$ cat config.mk
export PLATFORM = asap7
export DESIGN_NAME = cache_replace_ctrl_flat
export DESIGN_NICKNAME = d
export VERILOG_FILES = /design/src/rtl/cache_replace_ctrl_pkg.sv /design/src/rtl/cache_replace_ctrl_if.sv /design/src/rtl/cache_replace_ctrl_lru.sv /design/src/rtl/cache_replace_ctrl.sv /design/src/flat_wrapper.sv
export SDC_FILE = /design/constraint.sdc
export NUM_CORES = 1
export LEC_CHECK = 0
export ABC_AREA = 1
export BUFFER_PORTS_ARGS = -buffer_cell BUFx4_ASAP7_75t_R
export CORE_MARGIN = 1.2
export CORE_UTILIZATION = 50
export CORNER = BC
export CTS_CLUSTER_DIAMETER = 50
export DETAILED_ROUTE_END_ITERATION = 10
export PLACE_DENSITY = 0.68
export SETUP_SLACK_MARGIN = 5.0
export SKIP_CTS_REPAIR_TIMING = 1
export SLEW_MARGIN = 5
export SYNTH_ARGS = -nofsm -noshare
export SYNTH_HDL_FRONTEND = slang
export SYNTH_SLANG_ARGS = --single-unit
$ cat constraint.sdc
# times in ps, capacitances in fF
create_clock -name clk -period 375 [get_ports clk]
set_input_delay 112.5 -clock clk [delete_from_list [all_inputs] [get_ports clk]]
set_output_delay 112.5 -clock clk [all_outputs]
set_load 10 [all_outputs]
$ cat src/rtl/cache_replace_ctrl_pkg.sv
// Shared types for the cache replacement sequencer: way width, FSM states,
// and the per-set true-LRU stack together with its update and search helpers.
package cache_pkg;

  localparam int NUM_WAYS = 4;
  localparam int WAY_W    = 2;

  typedef logic [WAY_W-1:0] way_t;

  typedef enum logic [2:0] {
    ST_IDLE,
    ST_HIT,
    ST_VICTIM,
    ST_WB,
    ST_FILL,
    ST_DONE
  } state_e;

  // Element [0] is the MRU way and element [NUM_WAYS-1] is the LRU way.
  typedef way_t [NUM_WAYS-1:0] lru_stack_t;

  localparam lru_stack_t LRU_STACK_RST = {2'd3, 2'd2, 2'd1, 2'd0};

  typedef struct packed {
    logic found;
    way_t way;
  } free_way_t;

  // Move w to MRU. Entries above w's old position shift down by one;
  // entries below it keep their positions.
  function automatic lru_stack_t lru_touch(lru_stack_t s, way_t w);
    lru_stack_t r;
    logic       found;
    r     = s;
    r[0]  = w;
    found = (s[0] == w);
    for (int i = 1; i < NUM_WAYS; i++) begin
      if (!found) r[i] = s[i-1];
      if (s[i] == w) found = 1'b1;
    end
    return r;
  endfunction

  // Lowest-index invalid way, if any.
  function automatic free_way_t find_free(logic [NUM_WAYS-1:0] vmask);
    free_way_t r;
    r = '0;
    for (int i = NUM_WAYS - 1; i >= 0; i--) begin
      if (!vmask[i]) begin
        r.found = 1'b1;
        r.way   = way_t'(i);
      end
    end
    return r;
  endfunction

endpackage

$ cat src/rtl/cache_replace_ctrl_if.sv
// Lookup, response, writeback and refill signals of the replacement sequencer.
// master = tag-compare/memory side, slave = cache_replace_ctrl.
interface cache_replace_ctrl_if #(parameter int SET_W = 6) ();

  logic             req_valid;
  logic             req_ready;
  logic [SET_W-1:0] req_set;
  logic             req_hit;
  logic [1:0]       req_way;
  logic [3:0]       req_vmask;
  logic [3:0]       req_dmask;

  logic             rsp_valid;
  logic [1:0]       rsp_way;
  logic             rsp_evict;

  logic             wb_req;
  logic [SET_W-1:0] wb_set;
  logic [1:0]       wb_way;
  logic             wb_ack;

  logic             fill_req;
  logic [SET_W-1:0] fill_set;
  logic [1:0]       fill_way;
  logic             fill_ack;

  modport master (
    output req_valid, req_set, req_hit, req_way, req_vmask, req_dmask,
    output wb_ack, fill_ack,
    input  req_ready, rsp_valid, rsp_way, rsp_evict,
    input  wb_req, wb_set, wb_way, fill_req, fill_set, fill_way
  );

  modport slave (
    input  req_valid, req_set, req_hit, req_way, req_vmask, req_dmask,
    input  wb_ack, fill_ack,
    output req_ready, rsp_valid, rsp_way, rsp_evict,
    output wb_req, wb_set, wb_way, fill_req, fill_set, fill_way
  );

endinterface

$ cat src/rtl/cache_replace_ctrl_lru.sv
// lru_set_array: one true-LRU stack per set, a read port returning the set's
// LRU way and a single update port that moves one way to MRU.
module lru_set_array
  import cache_pkg::*;
#(
  parameter int NUM_SETS = 64,
  parameter int SET_W    = 6
) (
  input  logic             clk,
  input  logic             rst_b,
  input  logic [SET_W-1:0] rd_set_i,
  output way_t             rd_lru_way_o,
  input  logic             upd_en_i,
  input  logic [SET_W-1:0] upd_set_i,
  input  way_t             upd_way_i
);

  lru_stack_t stack_q [NUM_SETS];

  // NOTE: this array is flops, not RAM, so every entry can and must take the
  // reset value; a mid-transaction reset reinitialises all stacks at once.
  always_ff @(posedge clk or negedge rst_b) begin
    if (!rst_b) begin
      for (int s = 0; s < NUM_SETS; s++) stack_q[s] <= LRU_STACK_RST;
    end else if (upd_en_i) begin
      stack_q[upd_set_i] <= lru_touch(stack_q[upd_set_i], upd_way_i);
    end
  end

  assign rd_lru_way_o = stack_q[rd_set_i][NUM_WAYS-1];

endmodule

$ cat src/rtl/cache_replace_ctrl.sv
// Replacement/refill sequencer: picks a victim, runs writeback then refill,
// updates LRU. Define CACHE_REPL_PERF_EN to add hit/miss/writeback counters.
module cache_replace_ctrl
  import cache_pkg::*;
#(
  parameter int NUM_SETS = 64,
  parameter int SET_W    = $clog2(NUM_SETS)
) (
  input  logic                clk,
  input  logic                rst_b,
  cache_replace_ctrl_if.slave bus
`ifdef CACHE_REPL_PERF_EN
  ,
  output logic [31:0]         hit_cnt_o,
  output logic [31:0]         miss_cnt_o,
  output logic [31:0]         wb_cnt_o
`endif
);

  state_e           state_q, state_d;
  logic [SET_W-1:0] set_q, set_d;
  way_t             way_q, way_d;
  logic [3:0]       vmask_q, vmask_d;
  logic [3:0]       dmask_q, dmask_d;
  logic             evict_q, evict_d;

  logic             upd_en;
  way_t             lru_way;
  way_t             victim;
  free_way_t        free_way;

  lru_set_array #(
    .NUM_SETS (NUM_SETS),
    .SET_W    (SET_W)
  ) u_lru (
    .clk          (clk),
    .rst_b        (rst_b),
    .rd_set_i     (set_q),
    .rd_lru_way_o (lru_way),
    .upd_en_i     (upd_en),
    .upd_set_i    (set_q),
    .upd_way_i    (way_q)
  );

  // NOTE: state registers use non-blocking assignments so every flop samples
  // the pre-edge value of its peers, regardless of statement order.
  always_ff @(posedge clk or negedge rst_b) begin
    if (!rst_b) begin
      state_q <= ST_IDLE;
      set_q   <= '0;
      way_q   <= '0;
      vmask_q <= '0;
      dmask_q <= '0;
      evict_q <= 1'b0;
    end else begin
      state_q <= state_d;
      set_q   <= set_d;
      way_q   <= way_d;
      vmask_q <= vmask_d;
      dmask_q <= dmask_d;
      evict_q <= evict_d;
    end
  end

  always_comb begin
    free_way = find_free(vmask_q);
    victim   = free_way.found ? free_way.way : lru_way;
  end

  assign bus.wb_set   = set_q;
  assign bus.wb_way   = way_q;
  assign bus.fill_set = set_q;
  assign bus.fill_way = way_q;

  // NOTE: every output of this block gets a default before the case, so no
  // path leaves a signal unassigned and no latch is inferred.
  always_comb begin
    state_d       = state_q;
    set_d         = set_q;
    way_d         = way_q;
    vmask_d       = vmask_q;
    dmask_d       = dmask_q;
    evict_d       = evict_q;
    upd_en        = 1'b0;
    bus.req_ready = 1'b0;
    bus.rsp_valid = 1'b0;
    bus.rsp_way   = '0;
    bus.rsp_evict = 1'b0;
    bus.wb_req    = 1'b0;
    bus.fill_req  = 1'b0;

    case (state_q)
      ST_IDLE: begin
        bus.req_ready = 1'b1;
        evict_d       = 1'b0;
        if (bus.req_valid) begin
          set_d   = bus.req_set;
          way_d   = bus.req_way;
          vmask_d = bus.req_vmask;
          dmask_d = bus.req_dmask;
          state_d = bus.req_hit ? ST_HIT : ST_VICTIM;
        end
      end
      ST_HIT: begin
        upd_en        = 1'b1;
        bus.rsp_valid = 1'b1;
        bus.rsp_way   = way_q;
        state_d       = ST_IDLE;
      end
      ST_VICTIM: begin
        way_d   = victim;
        state_d = (vmask_q[victim] && dmask_q[victim]) ? ST_WB : ST_FILL;
      end
      ST_WB: begin
        bus.wb_req = 1'b1;
        if (bus.wb_ack) begin
          evict_d = 1'b1;
          state_d = ST_FILL;
        end
      end
      ST_FILL: begin
        bus.fill_req = 1'b1;
        if (bus.fill_ack) state_d = ST_DONE;
      end
      ST_DONE: begin
        upd_en        = 1'b1;
        bus.rsp_valid = 1'b1;
        bus.rsp_way   = way_q;
        bus.rsp_evict = evict_q;
        state_d       = ST_IDLE;
      end
      default: state_d = ST_IDLE;
    endcase
  end

`ifdef CACHE_REPL_PERF_EN
  always_ff @(posedge clk or negedge rst_b) begin
    if (!rst_b) begin
      hit_cnt_o  <= '0;
      miss_cnt_o <= '0;
      wb_cnt_o   <= '0;
    end else begin
      if (state_q == ST_HIT)              hit_cnt_o  <= hit_cnt_o + 32'd1;
      if (state_q == ST_VICTIM)           miss_cnt_o <= miss_cnt_o + 32'd1;
      if (state_q == ST_WB && bus.wb_ack) wb_cnt_o   <= wb_cnt_o + 32'd1;
    end
  end
`endif

endmodule

$ cat src/flat_wrapper.sv
// flat-port wrapper written by rule: the top's interface ports become plain ports
module cache_replace_ctrl_flat import cache_pkg::*;
#(
  parameter int NUM_SETS = 64,
  parameter int SET_W    = $clog2(NUM_SETS)
)
  (clk, rst_b, bus_req_valid, bus_req_set, bus_req_hit, bus_req_way, bus_req_vmask, bus_req_dmask, bus_wb_ack, bus_fill_ack, bus_req_ready, bus_rsp_valid, bus_rsp_way, bus_rsp_evict, bus_wb_req, bus_wb_set, bus_wb_way, bus_fill_req, bus_fill_set, bus_fill_way);
  cache_replace_ctrl_if #(.SET_W(SET_W)) bus_i ();
  input  logic clk;
  input  logic rst_b;
  input wire logic [$bits(bus_i.req_valid)-1:0] bus_req_valid;
  input wire logic [$bits(bus_i.req_set)-1:0] bus_req_set;
  input wire logic [$bits(bus_i.req_hit)-1:0] bus_req_hit;
  input wire logic [$bits(bus_i.req_way)-1:0] bus_req_way;
  input wire logic [$bits(bus_i.req_vmask)-1:0] bus_req_vmask;
  input wire logic [$bits(bus_i.req_dmask)-1:0] bus_req_dmask;
  input wire logic [$bits(bus_i.wb_ack)-1:0] bus_wb_ack;
  input wire logic [$bits(bus_i.fill_ack)-1:0] bus_fill_ack;
  output wire logic [$bits(bus_i.req_ready)-1:0] bus_req_ready;
  output wire logic [$bits(bus_i.rsp_valid)-1:0] bus_rsp_valid;
  output wire logic [$bits(bus_i.rsp_way)-1:0] bus_rsp_way;
  output wire logic [$bits(bus_i.rsp_evict)-1:0] bus_rsp_evict;
  output wire logic [$bits(bus_i.wb_req)-1:0] bus_wb_req;
  output wire logic [$bits(bus_i.wb_set)-1:0] bus_wb_set;
  output wire logic [$bits(bus_i.wb_way)-1:0] bus_wb_way;
  output wire logic [$bits(bus_i.fill_req)-1:0] bus_fill_req;
  output wire logic [$bits(bus_i.fill_set)-1:0] bus_fill_set;
  output wire logic [$bits(bus_i.fill_way)-1:0] bus_fill_way;
  assign bus_i.req_valid = bus_req_valid;
  assign bus_i.req_set = bus_req_set;
  assign bus_i.req_hit = bus_req_hit;
  assign bus_i.req_way = bus_req_way;
  assign bus_i.req_vmask = bus_req_vmask;
  assign bus_i.req_dmask = bus_req_dmask;
  assign bus_i.wb_ack = bus_wb_ack;
  assign bus_i.fill_ack = bus_fill_ack;
  assign bus_req_ready = bus_i.req_ready;
  assign bus_rsp_valid = bus_i.rsp_valid;
  assign bus_rsp_way = bus_i.rsp_way;
  assign bus_rsp_evict = bus_i.rsp_evict;
  assign bus_wb_req = bus_i.wb_req;
  assign bus_wb_set = bus_i.wb_set;
  assign bus_wb_way = bus_i.wb_way;
  assign bus_fill_req = bus_i.fill_req;
  assign bus_fill_set = bus_i.fill_set;
  assign bus_fill_way = bus_i.fill_way;
  cache_replace_ctrl #(.NUM_SETS(NUM_SETS), .SET_W(SET_W)) u_core (.clk(clk), .rst_b(rst_b), .bus(bus_i));
endmodule
==> flow_summary.yaml, run 1 <==
timing:
  fin_ws_ps: -18.3
  period_needed_ps: 393
  max-slew-margin-rel: 0.559
  setup_violations: 353
  post-route-period-util: 1.05
  rsz0062_at_grt: "true"
  drv_slew: 0
  finalHoldViolCount: 0
  fmax_mhz: 2540
  skew_ps: 14.9
  worstMarginPinSlew_ps: 141
floorplanning:
  die-area_um2: 1090
  die_w_um: 33.0
  core_um2: 923
  io_pins: 45
  num_rows: 112
  die_h_um: 33.0
  start_util: 0.507
routing:
  routedWlPerCell_um: 2.65
  drc: 0
  first_iter_violations: 605
  first_pass_iters: 4
  vias_per_cell: 7.52
  num_vias: 31000
  routed_wl_um: 10900
  antenna_left: 0
logic_synthesis:
  yosysSeqAreaShare: 0.431
  yosys.area.top_type: "DFFASRHQNx1"
  yosys_warnings: 1
  synth_area_um2: 468
  synthFlopType: "DFFASRHQNx1"
  synth.distinct_cells: 35
  synthCells: 3241
  synth_most_common_cell: "AND2x2"
  synthTopCellsByArea: "DFFASRHQNx1 43%, AOI21x1 11%, AND2x2 10%"
  syn_area_per_cell_um2: 0.144
  yosys-top-cells-count: "544 x AND2x2, 532 x DFFASRHQNx1, 472 x NAND2x1, 427 x AOI21x1, 322 x NOR2x1"
  synth.top_cell.area_share: 0.431
  async_flop_share: 1.00
  ys_ff_latch: 532
place:
  placedCellCount: 4017
  place_hpwl_um: 7580
  post-place-ws_ps: -8.87
  portBuffers: 44
  routabilityCongestion: 0.592
critical_path:
  end_kind: "flip-flop"
  required_ps: 432
  regToRegStartpoint: "u_core.bus.fill_set[0]"
  start_kind: "flip-flop"
  critPathBufInv: 6
  path_cells: "BUFx6f -> BUFx3 -> BUFx12f -> NAND2x2 -> NAND3x1 -> INVx1 -> NOR2x1 -> AOI21x1 -> NOR2x1 -> NAND2x2 -> OAI21x1 -> NAND2x1 -> BUFx3 -> AO21x1 -> OAI21x1 -> BUFx24 -> AOI21x1"
  crit_family: "buffers and inverters"
  rr_endpoint: "u_core.u_lru.stack_q[427]"
  reg2reg_depth: 17
  path_class: "flip-flop to flip-flop"
  cp_max_fo: 34
  regToRegSetupSlack_ps: -18
  critPathMaxStageDelay_ps: 47
  crit_path_top_delay_cell: "DFFASRHQNx1"
  arrival_ps: 451
clock_network:
  cts_tree: "built"
  clock_latency_ps: 83
  clk_pin_slew_ps: 16
  root_buffer: "BUFx8"
  cts_max_path_buffers: 3
  cts_inserted_buffers: 29
  htreeDepth: 1
  cts.sink_count: 532
grt:
  track_usage: 0.118
  grt_max_degree: 76
  grt_pass1_vias: 26600
  grt_pass1_wl_um: 16100
  overflow: 0
power_and_ir_drop:
  p_total_mw: 15.4
  leakage_nw: 270
  peakVddDrop_uv: 31800
  p_per_area_nw_per_um2: 29700
min_path:
  hp-class: "input pin to asynchronous set/reset pin"
final_layout:
  diodes: 0
  syn_to_final_growth_pct: 11.1
  drive_above_1_share: 0.233
  final_cells: 4126
  fin_nets: 3846
outcome:
  violations: "setup timing"
  status: "complete, but fails checks"
flow_run:
  drv_cap: 0
## report_power, final
part / internal [mW] / switching, mW / leakage, nW
registers: 2.85 / 0.575 / 55.7
logic: 3.81 / 6.52 / 203
clock network: 0.902 / 0.769 / 12.1
## cells by family (layout without fill, tap and decap cells)
logic type / after synthesis / after routing / share of synthesized area
flip-flops: 532 / 532 / 0.431
buffers and inverters: 398 / 471 / 0.0663
XOR/XNOR: 6 / 6 / 0.00215
AND/OR/NAND/NOR: 1527 / 1527 / 0.308
AO/OA/AOI/OAI: 777 / 777 / 0.193
other: 1 / 532 / 0.0000934
## final cells by class
type | count | area [um^2]
inverters | 168 | 7.79
flip-flops and latches | 532 | 202
repair inverters | 1 | 0.117
fillers | 4909 | 403
clock buffers | 46 | 11.9
multi-input cells | 2310 | 236
repair buffers | 250 | 30.4
tie cells | 532 | 23.3
well taps | 281 | 8.19
clock inverters | 6 | 0.496
## worst max path at each step
stage | start | end | slack (ps) | cells after the start
6_report | u_core.bus.fill_set[0] | u_core.u_lru.stack_q[427] | -18 | 17
5_1_grt | u_core.bus.fill_set[0] | u_core.u_lru.stack_q[427] | -18 | 17
4_1_cts | u_core.bus.fill_set[1] | u_core.u_lru.stack_q[458] | -14 | 16
3_5_place_dp | u_core.bus.fill_set[1] | u_core.u_lru.stack_q[410] | -9 | 16
3_3_place_gp | u_core.bus.fill_set[1] | u_core.u_lru.stack_q[442] | -6 | 16
2_1_floorplan | u_core.bus.fill_set[5] | u_core.u_lru.stack_q[134] | 28 | 15
## stage by stage
stage	util	area, um^2	TNS [ps]	hold slack (ps)
global placement	0.540	498	-102	47.0
finish	0.564	520	-2487	32.4
floorplan	-	491	0	45.0
CTS	0.553	511	-1169	27.8
global route	0.564	520	-3235	28.8
detailed placement	0.540	498	-472	47.1
## cell usage in the layout, fill, tap and decap left out, types with 8 or more instances in the layout
cell type | synthesis | routed
AND2x2 | 544 | 544
DFFASRHQNx1 | 532 | 532
TIEHIx1 | 1 | 532
NAND2x1 | 472 | 462
AOI21x1 | 427 | 427
NOR2x1 | 322 | 320
AO21x1 | 161 | 160
INVx1 | 157 | 155
NAND3x1 | 129 | 129
BUFx3 | 31 | 109
OAI21x1 | 99 | 99
AOI211x1 | 67 | 67
BUFx6f | 24 | 62
BUFx4 | 0 | 47
AND3x1 | 39 | 39
BUFx16f | 0 | 26
BUFx12f | 17 | 18
NAND2x2 | 7 | 17
OAI22x1 | 16 | 16
INVx2 | 7 | 9
BUFx12 | 0 | 9
BUFx4f | 27 | 9
NOR2x2 | 6 | 8
BUFx8 | 0 | 8
## routing by layer
layer  global-route usage  routed length (um)
M7                      0                   0
M4                 0.0172                1220
M3                  0.247                5490
M6                      0                   0
M5                 0.0129                 155
M2                  0.298                4080
## flip-flops by register name, summed over array words and instances (netlist names)
name,count
u_core.vmask_q,4
u_core.evict_q,1
u_core.bus.fill_set,6
u_core.bus.fill_way,2
u_core.u_lru.stack_q,512
u_core.state_q,3
u_core.dmask_q,4
(Power assumes the default switching activity.)
==> run 2, diff against run 1 <==
Settings changed: MAX_ROUTING_LAYER set to M5.
==> run 2 against run 1 <==
  * The run still ends with setup timing unresolved
  * Global-route usage up 3.5 points
  * Worst hold slack better by 0.45 ps
  * Sequential power about the same
  * Wire length down 2.0%
  * Utilization down 0.44 points
  * Clock power about the same
  * Via count down 1.6%
  * Critical path depth unchanged
  * Clock skew down 3.0 ps
==> flow_summary.yaml, run 2 (synthesis results as in run 1) <==
outcome:
  status: "complete, but fails checks"
  violations: "setup timing"
timing:
  fmax_mhz: 2580
  fin_ws_ps: -12.0
  skew_ps: 11.9
  worstMarginPinSlew_ps: 131
  rsz0062_at_grt: "true"
  period_needed_ps: 387
  drv_slew: 0
  max-slew-margin-rel: 0.592
  setup_violations: 232
  post-route-period-util: 1.03
  finalHoldViolCount: 0
critical_path:
  cp.depth: 17
  path_class: "flip-flop to flip-flop"
  crit_family: "simple AND/OR/NAND/NOR gates"
  crit_end: "u_core.u_lru.stack_q[301]"
  rr_endpoint: "u_core.u_lru.stack_q[301]"
  critPathBufInv: 4
  crit_path_top_delay_cell: "DFFASRHQNx1"
  start_kind: "flip-flop"
  path_cells: "BUFx6f -> BUFx6f -> BUFx12f -> NAND2x1 -> NAND3x1 -> NAND2x1 -> OAI21x1 -> NAND2x1 -> NOR2x1 -> NAND3x1 -> NAND2x1 -> NAND2x2 -> NAND2x2 -> NAND2x1 -> OAI21x1 -> BUFx10 -> AOI21x1"
  arrival_ps: 448
  cp_max_fo: 22
  reg2reg_depth: 17
  regToRegStartpoint: "u_core.bus.fill_set[0]"
  critPathLaunch: "u_core.bus.fill_set[0]"
  regToRegSetupSlack_ps: -12
  end_kind: "flip-flop"
  cpMostUsedCell: "NAND2x1"
  critPathMaxStageDelay_ps: 50
  required_ps: 435
final_layout:
  finalInstanceArea_um2: 516
  largest_register_ffs: 512
  final_cells: 4104
  fin_nets: 3821
  regMostFlops: "u_core.u_lru.stack_q"
  syn_to_final_growth_pct: 10.2
  layout_common_cells: "541 x AND2x2, 532 x DFFASRHQNx1, 532 x TIEHIx1"
  diodes: 0
  utilization: 0.559
  layout_commonest_cell: "AND2x2"
  drive_above_1_share: 0.228
floorplanning:
  die-area_um2: 1090
  num_rows: 112
  io_pins: 45
  core_um2: 923
  die_w_um: 33.0
  start_util: 0.507
  die_h_um: 33.0
grt:
  overflow: 0
  track_usage: 0.153
  grt_pass1_vias: 26400
  grt_max_degree: 56
  grt_pass1_wl_um: 16000
routing:
  routedWlPerCell_um: 2.61
  antenna_left: 0
  vias_per_cell: 7.44
  routed_wl_um: 10700
  drc: 0
  first_pass_iters: 5
  first_iter_violations: 545
  num_vias: 30500
power_and_ir_drop:
  swShare: 0.514
  peakVddDrop_uv: 33900
  p_per_area_nw_per_um2: 29600
  seq_power_share: 0.224
  power.switching_mw: 7.85
  clkPwrFrac: 0.110
  p_total_mw: 15.3
  internal_power_mw: 7.44
  power_frac_comb: 0.665
  leakage_nw: 266
clock_network:
  cts_max_path_buffers: 3
  htreeDepth: 1
  clock_latency_ps: 82
  cts.sink_count: 532
  clk_pin_slew_ps: 14
  cts_inserted_buffers: 30
  root_buffer: "BUFx8"
  cts_tree: "built"
place:
  place_hpwl_um: 7660
  routabilityCongestion: 0.645
  place_area_um2: 499
  placedCellCount: 4028
  portBuffers: 44
flow_run:
  drv_cap: 0
min_path:
  hp-class: "input pin to asynchronous set/reset pin"
-- run 2: cell count changes in the layout (fill, tap and decap cells not counted), moves of 4 or more --
cell / before / now
NAND2x1: 462 / 468
BUFx4f: 9 / 2
BUFx12f: 18 / 7
BUFx3: 109 / 100
NAND2x2: 17 / 12
BUFx6f: 62 / 67
BUFx12: 9 / 5
INVx4: 3 / 10
-- run 2: power groups by stage --
stage                     combinational, mW  sequential, mW  clock, mW
final                                  10.2            3.43       1.69
after global routing                   10.5            3.47       1.76
after CTS                              9.68            3.43       1.70
after detailed placement               9.66            3.46          0
after global placement                 9.63            3.46          0
after floorplan                        8.58            3.38          0
-- run 2: per-layer routing --
layer	track usage	routed length (um)	vias up
M7	-	0	-
M6	-	0	0
M5	0.00973	125	0
M4	0.0222	1110	98
M3	0.244	5400	1700
M2	0.295	4090	17800
M1	-	-	11000
-- run 2: stage by stage --
stage          setup slack (ps)  TNS (ps)  hold WS, ps
3_3_place_gp               3.83         0         46.9
4_1_cts                   -6.34      -124         27.3
5_1_grt                   -15.1     -3069         30.9
6_report                  -12.0     -1023         32.8
2_1_floorplan              28.5         0         45.0
3_5_place_dp              0.935         0         47.1
-- run 2: worst min-delay path by stage --
stage / depth (start not counted) / endpoint / slack [ps] / startpoint
2_1_floorplan: 2 / u_core.evict_q / 45 / u_core.evict_q
3_3_place_gp: 2 / u_core.u_lru.stack_q[375] / 47 / u_core.u_lru.stack_q[375]
3_5_place_dp: 2 / u_core.u_lru.stack_q[407] / 47 / u_core.u_lru.stack_q[407]
4_1_cts: 1 / u_core.u_lru.stack_q[121] / 27 / rst_b
5_1_grt: 1 / u_core.u_lru.stack_q[121] / 31 / rst_b
6_report: 1 / u_core.u_lru.stack_q[121] / 33 / rst_b
-- run 2: cell type report --
type                       instances  area [um^2]
clock buffer                      43         11.5
clock inverter                    13         1.11
fill                            4841          407
inverter                         168         7.70
multi-input combinational       2311          236
sequential                       532          202
tap                              281         8.19
tie                              532         23.3
timing repair buffer             224         25.9
==> run 3, diff against run 2 <==
Settings changed: ABC_AREA 1 to unset.
==> run 3 against run 2 <==
  * The run still ends with setup timing unresolved
  * Critical path depth is 2 lower
  * Largest cell class unchanged
  * Via count is 11% higher
  * Maximum frequency is 7.0% lower
  * First-iteration DRC count is 81% higher
  * Clock-buffer cell count is 4 lower
  * Cell area is 1.3% lower
  * Clock skew is 0.87 ps higher
  * Critical endpoint is now u_core.u_lru.stack_q[263]
  * Global-route usage is 2.5 points higher
  * Highest routed layer unchanged
  * Area after synthesis is 4.1% lower
  * Register-to-register slack worse by 29 ps
==> flow_summary.yaml, run 3 <==
outcome:
  status: "complete, but fails checks"
  violations: "setup timing"
place:
  portBuffers: 44
  place_area_um2: 494
  post-place-ws_ps: -29.8
  place_hpwl_um: 8640
  routabilityCongestion: 0.683
  placedCellCount: 4054
routing:
  drc: 0
  first_pass_iters: 5
  routedWlPerCell_um: 2.96
  antenna_left: 0
  num_vias: 33800
  routed_wl_um: 12200
  first_iter_violations: 984
  vias_per_cell: 8.20
final_layout:
  diodes: 0
  utilization: 0.573
  layout_common_cells: "532 x DFFASRHQNx1, 532 x TIEHIx1, 370 x AND2x2"
  largest_register_ffs: 512
  finalInstanceArea_um2: 509
  final_cells: 4122
  fin_nets: 3844
  syn_to_final_growth_pct: 13.5
  fillers: 4697
  regMostFlops: "u_core.u_lru.stack_q"
  drive_above_1_share: 0.363
timing:
  fmax_mhz: 2400
  finalHoldViolCount: 0
  skew_ps: 12.8
  setup_violations: 362
  drv_slew: 0
  fin_ws_ps: -41.3
  rsz0062_at_grt: "true"
  worstMarginPinSlew_ps: 150
  max-slew-margin-rel: 0.531
  period_needed_ps: 416
  post-route-period-util: 1.11
flow_run:
  drv_cap: 0
logic_synthesis:
  synth.distinct_cells: 32
  yosys_warnings: 1
  synthFlopType: "DFFASRHQNx1"
  synth_area_um2: 449
  synthTopCellsByArea: "DFFASRHQNx1 45%, AND2x2 7.2%, NAND2x1 6.9%"
  ys_ff_latch: 532
  syn_area_per_cell_um2: 0.141
  synth.top_cell.area_share: 0.449
  yosys.area.top_type: "DFFASRHQNx1"
  async_flop_share: 1.00
  yosys-top-cells-count: "532 x DFFASRHQNx1, 370 x AND2x2, 356 x NAND2x1, 267 x INVx1, 263 x AOI21x1"
  synth_most_common_cell: "DFFASRHQNx1"
  synthCells: 3192
  yosysSeqAreaShare: 0.449
floorplanning:
  start_util: 0.505
  core_um2: 889
  num_rows: 110
  die-area_um2: 1050
  die_h_um: 32.4
  die_w_um: 32.4
  io_pins: 45
grt:
  overflow: 0
  grt_pass1_wl_um: 17700
  grt_max_degree: 67
  grt_pass1_vias: 28300
  track_usage: 0.178
clock_network:
  cts_tree: "built"
  clk_pin_slew_ps: 15
  root_buffer: "BUFx8"
  clock_latency_ps: 85
  cts_max_path_buffers: 3
  cts_inserted_buffers: 30
  htreeDepth: 1
  cts.sink_count: 532
critical_path:
  cp_max_fo: 15
  critPathMaxStageDelay_ps: 52
  cpMostUsedCell: "BUFx6f"
  arrival_ps: 488
  required_ps: 447
  crit_path_top_delay_cell: "DFFASRHQNx1"
  path_class: "flip-flop to flip-flop"
  start_kind: "flip-flop"
  path_cells: "BUFx6f -> BUFx12f -> BUFx12f -> BUFx3 -> NAND2x1 -> OA211x2 -> OA21x2 -> OR5x1 -> OR3x1 -> AND4x2 -> OR5x2 -> BUFx6f -> BUFx6f -> AO32x1 -> OA21x2"
  end_kind: "flip-flop"
min_path:
  hp-class: "input pin to asynchronous set/reset pin"
[run 3: cell count changes after synthesis, moves of 116 or more]
cell	before	now
AND2x2	544	370
NOR2x1	322	125
OA211x2	1	260
NAND3x1	129	2
NAND2x1	472	356
AOI21x1	427	263
OA21x2	2	237
[run 3: final timing paths]
kind	from	end	slack (ps)	cells past startpoint
min reg2reg	u_core.u_lru.stack_q[219]	u_core.u_lru.stack_q[219]	48	2
max in group asynchronous	rst_b	u_core.u_lru.stack_q[109]	208	2
min in group clk	bus_req_set[1]	u_core.bus.fill_set[1]	46	2
max reg2reg	u_core.bus.fill_set[2]	u_core.u_lru.stack_q[263]	-41	15
max	u_core.bus.fill_set[2]	u_core.u_lru.stack_q[263]	-41	15
min	rst_b	u_core.u_lru.stack_q[324]	34	1
[run 3: worst max-delay path, delay by kind of cell (launching register included)]
family          cells  cell delay, ps
simple gates        5             146
compound gates      4              78
buf+inv             6             109
flops               1              52
[run 3: final cells by class]
| cell class | count | area (um^2) | share of cell area |
|---|---|---|---|
| clock buffer | 39 | 10.9 | 0.0214 |
| clock inverter | 17 | 2.36 | 0.00464 |
| inverter | 269 | 11.9 | 0.0234 |
| multi-input combinational | 2123 | 214 | 0.420 |
| sequential | 532 | 202 | 0.396 |
| tap | 276 | 8.05 | 0.0158 |
| tie | 532 | 23.3 | 0.0457 |
| timing repair buffer | 334 | 37.2 | 0.0730 |
[run 3: stage by stage]
step           hold slack (ps)  TNS (ps)
2_1_floorplan             45.2         0
3_3_place_gp              46.8     -5475
3_5_place_dp              47.4     -6226
4_1_cts                   27.7     -8393
5_1_grt                   30.4    -10377
6_report                  34.3     -8914
[run 3: routing by layer]
metal / GRT usage / vias to the layer above / wire [um]
M6: - / 0 / 0
M4: 0.0238 / 150 / 1650
M7: - / - / 0
M1: - / 11600 / -
M3: 0.283 / 2689 / 6070
M2: 0.346 / 19300 / 4280
M5: 0.0152 / 0 / 221
[run 3: cells by family after synthesis]
family                    Yosys count  share of synthesized area
DFF                               532                      0.449
other                               1                  0.0000974
AOI/OAI and AO/OA                 996                      0.252
and+or+nand+nor                  1125                      0.224
buffers and inverters             536                     0.0746
xor gates and xnor gates            2                   0.000715
Power of run 3 is not shown: default switching activity piles up to over one toggle a cycle in this logic, so the estimate is an artifact.
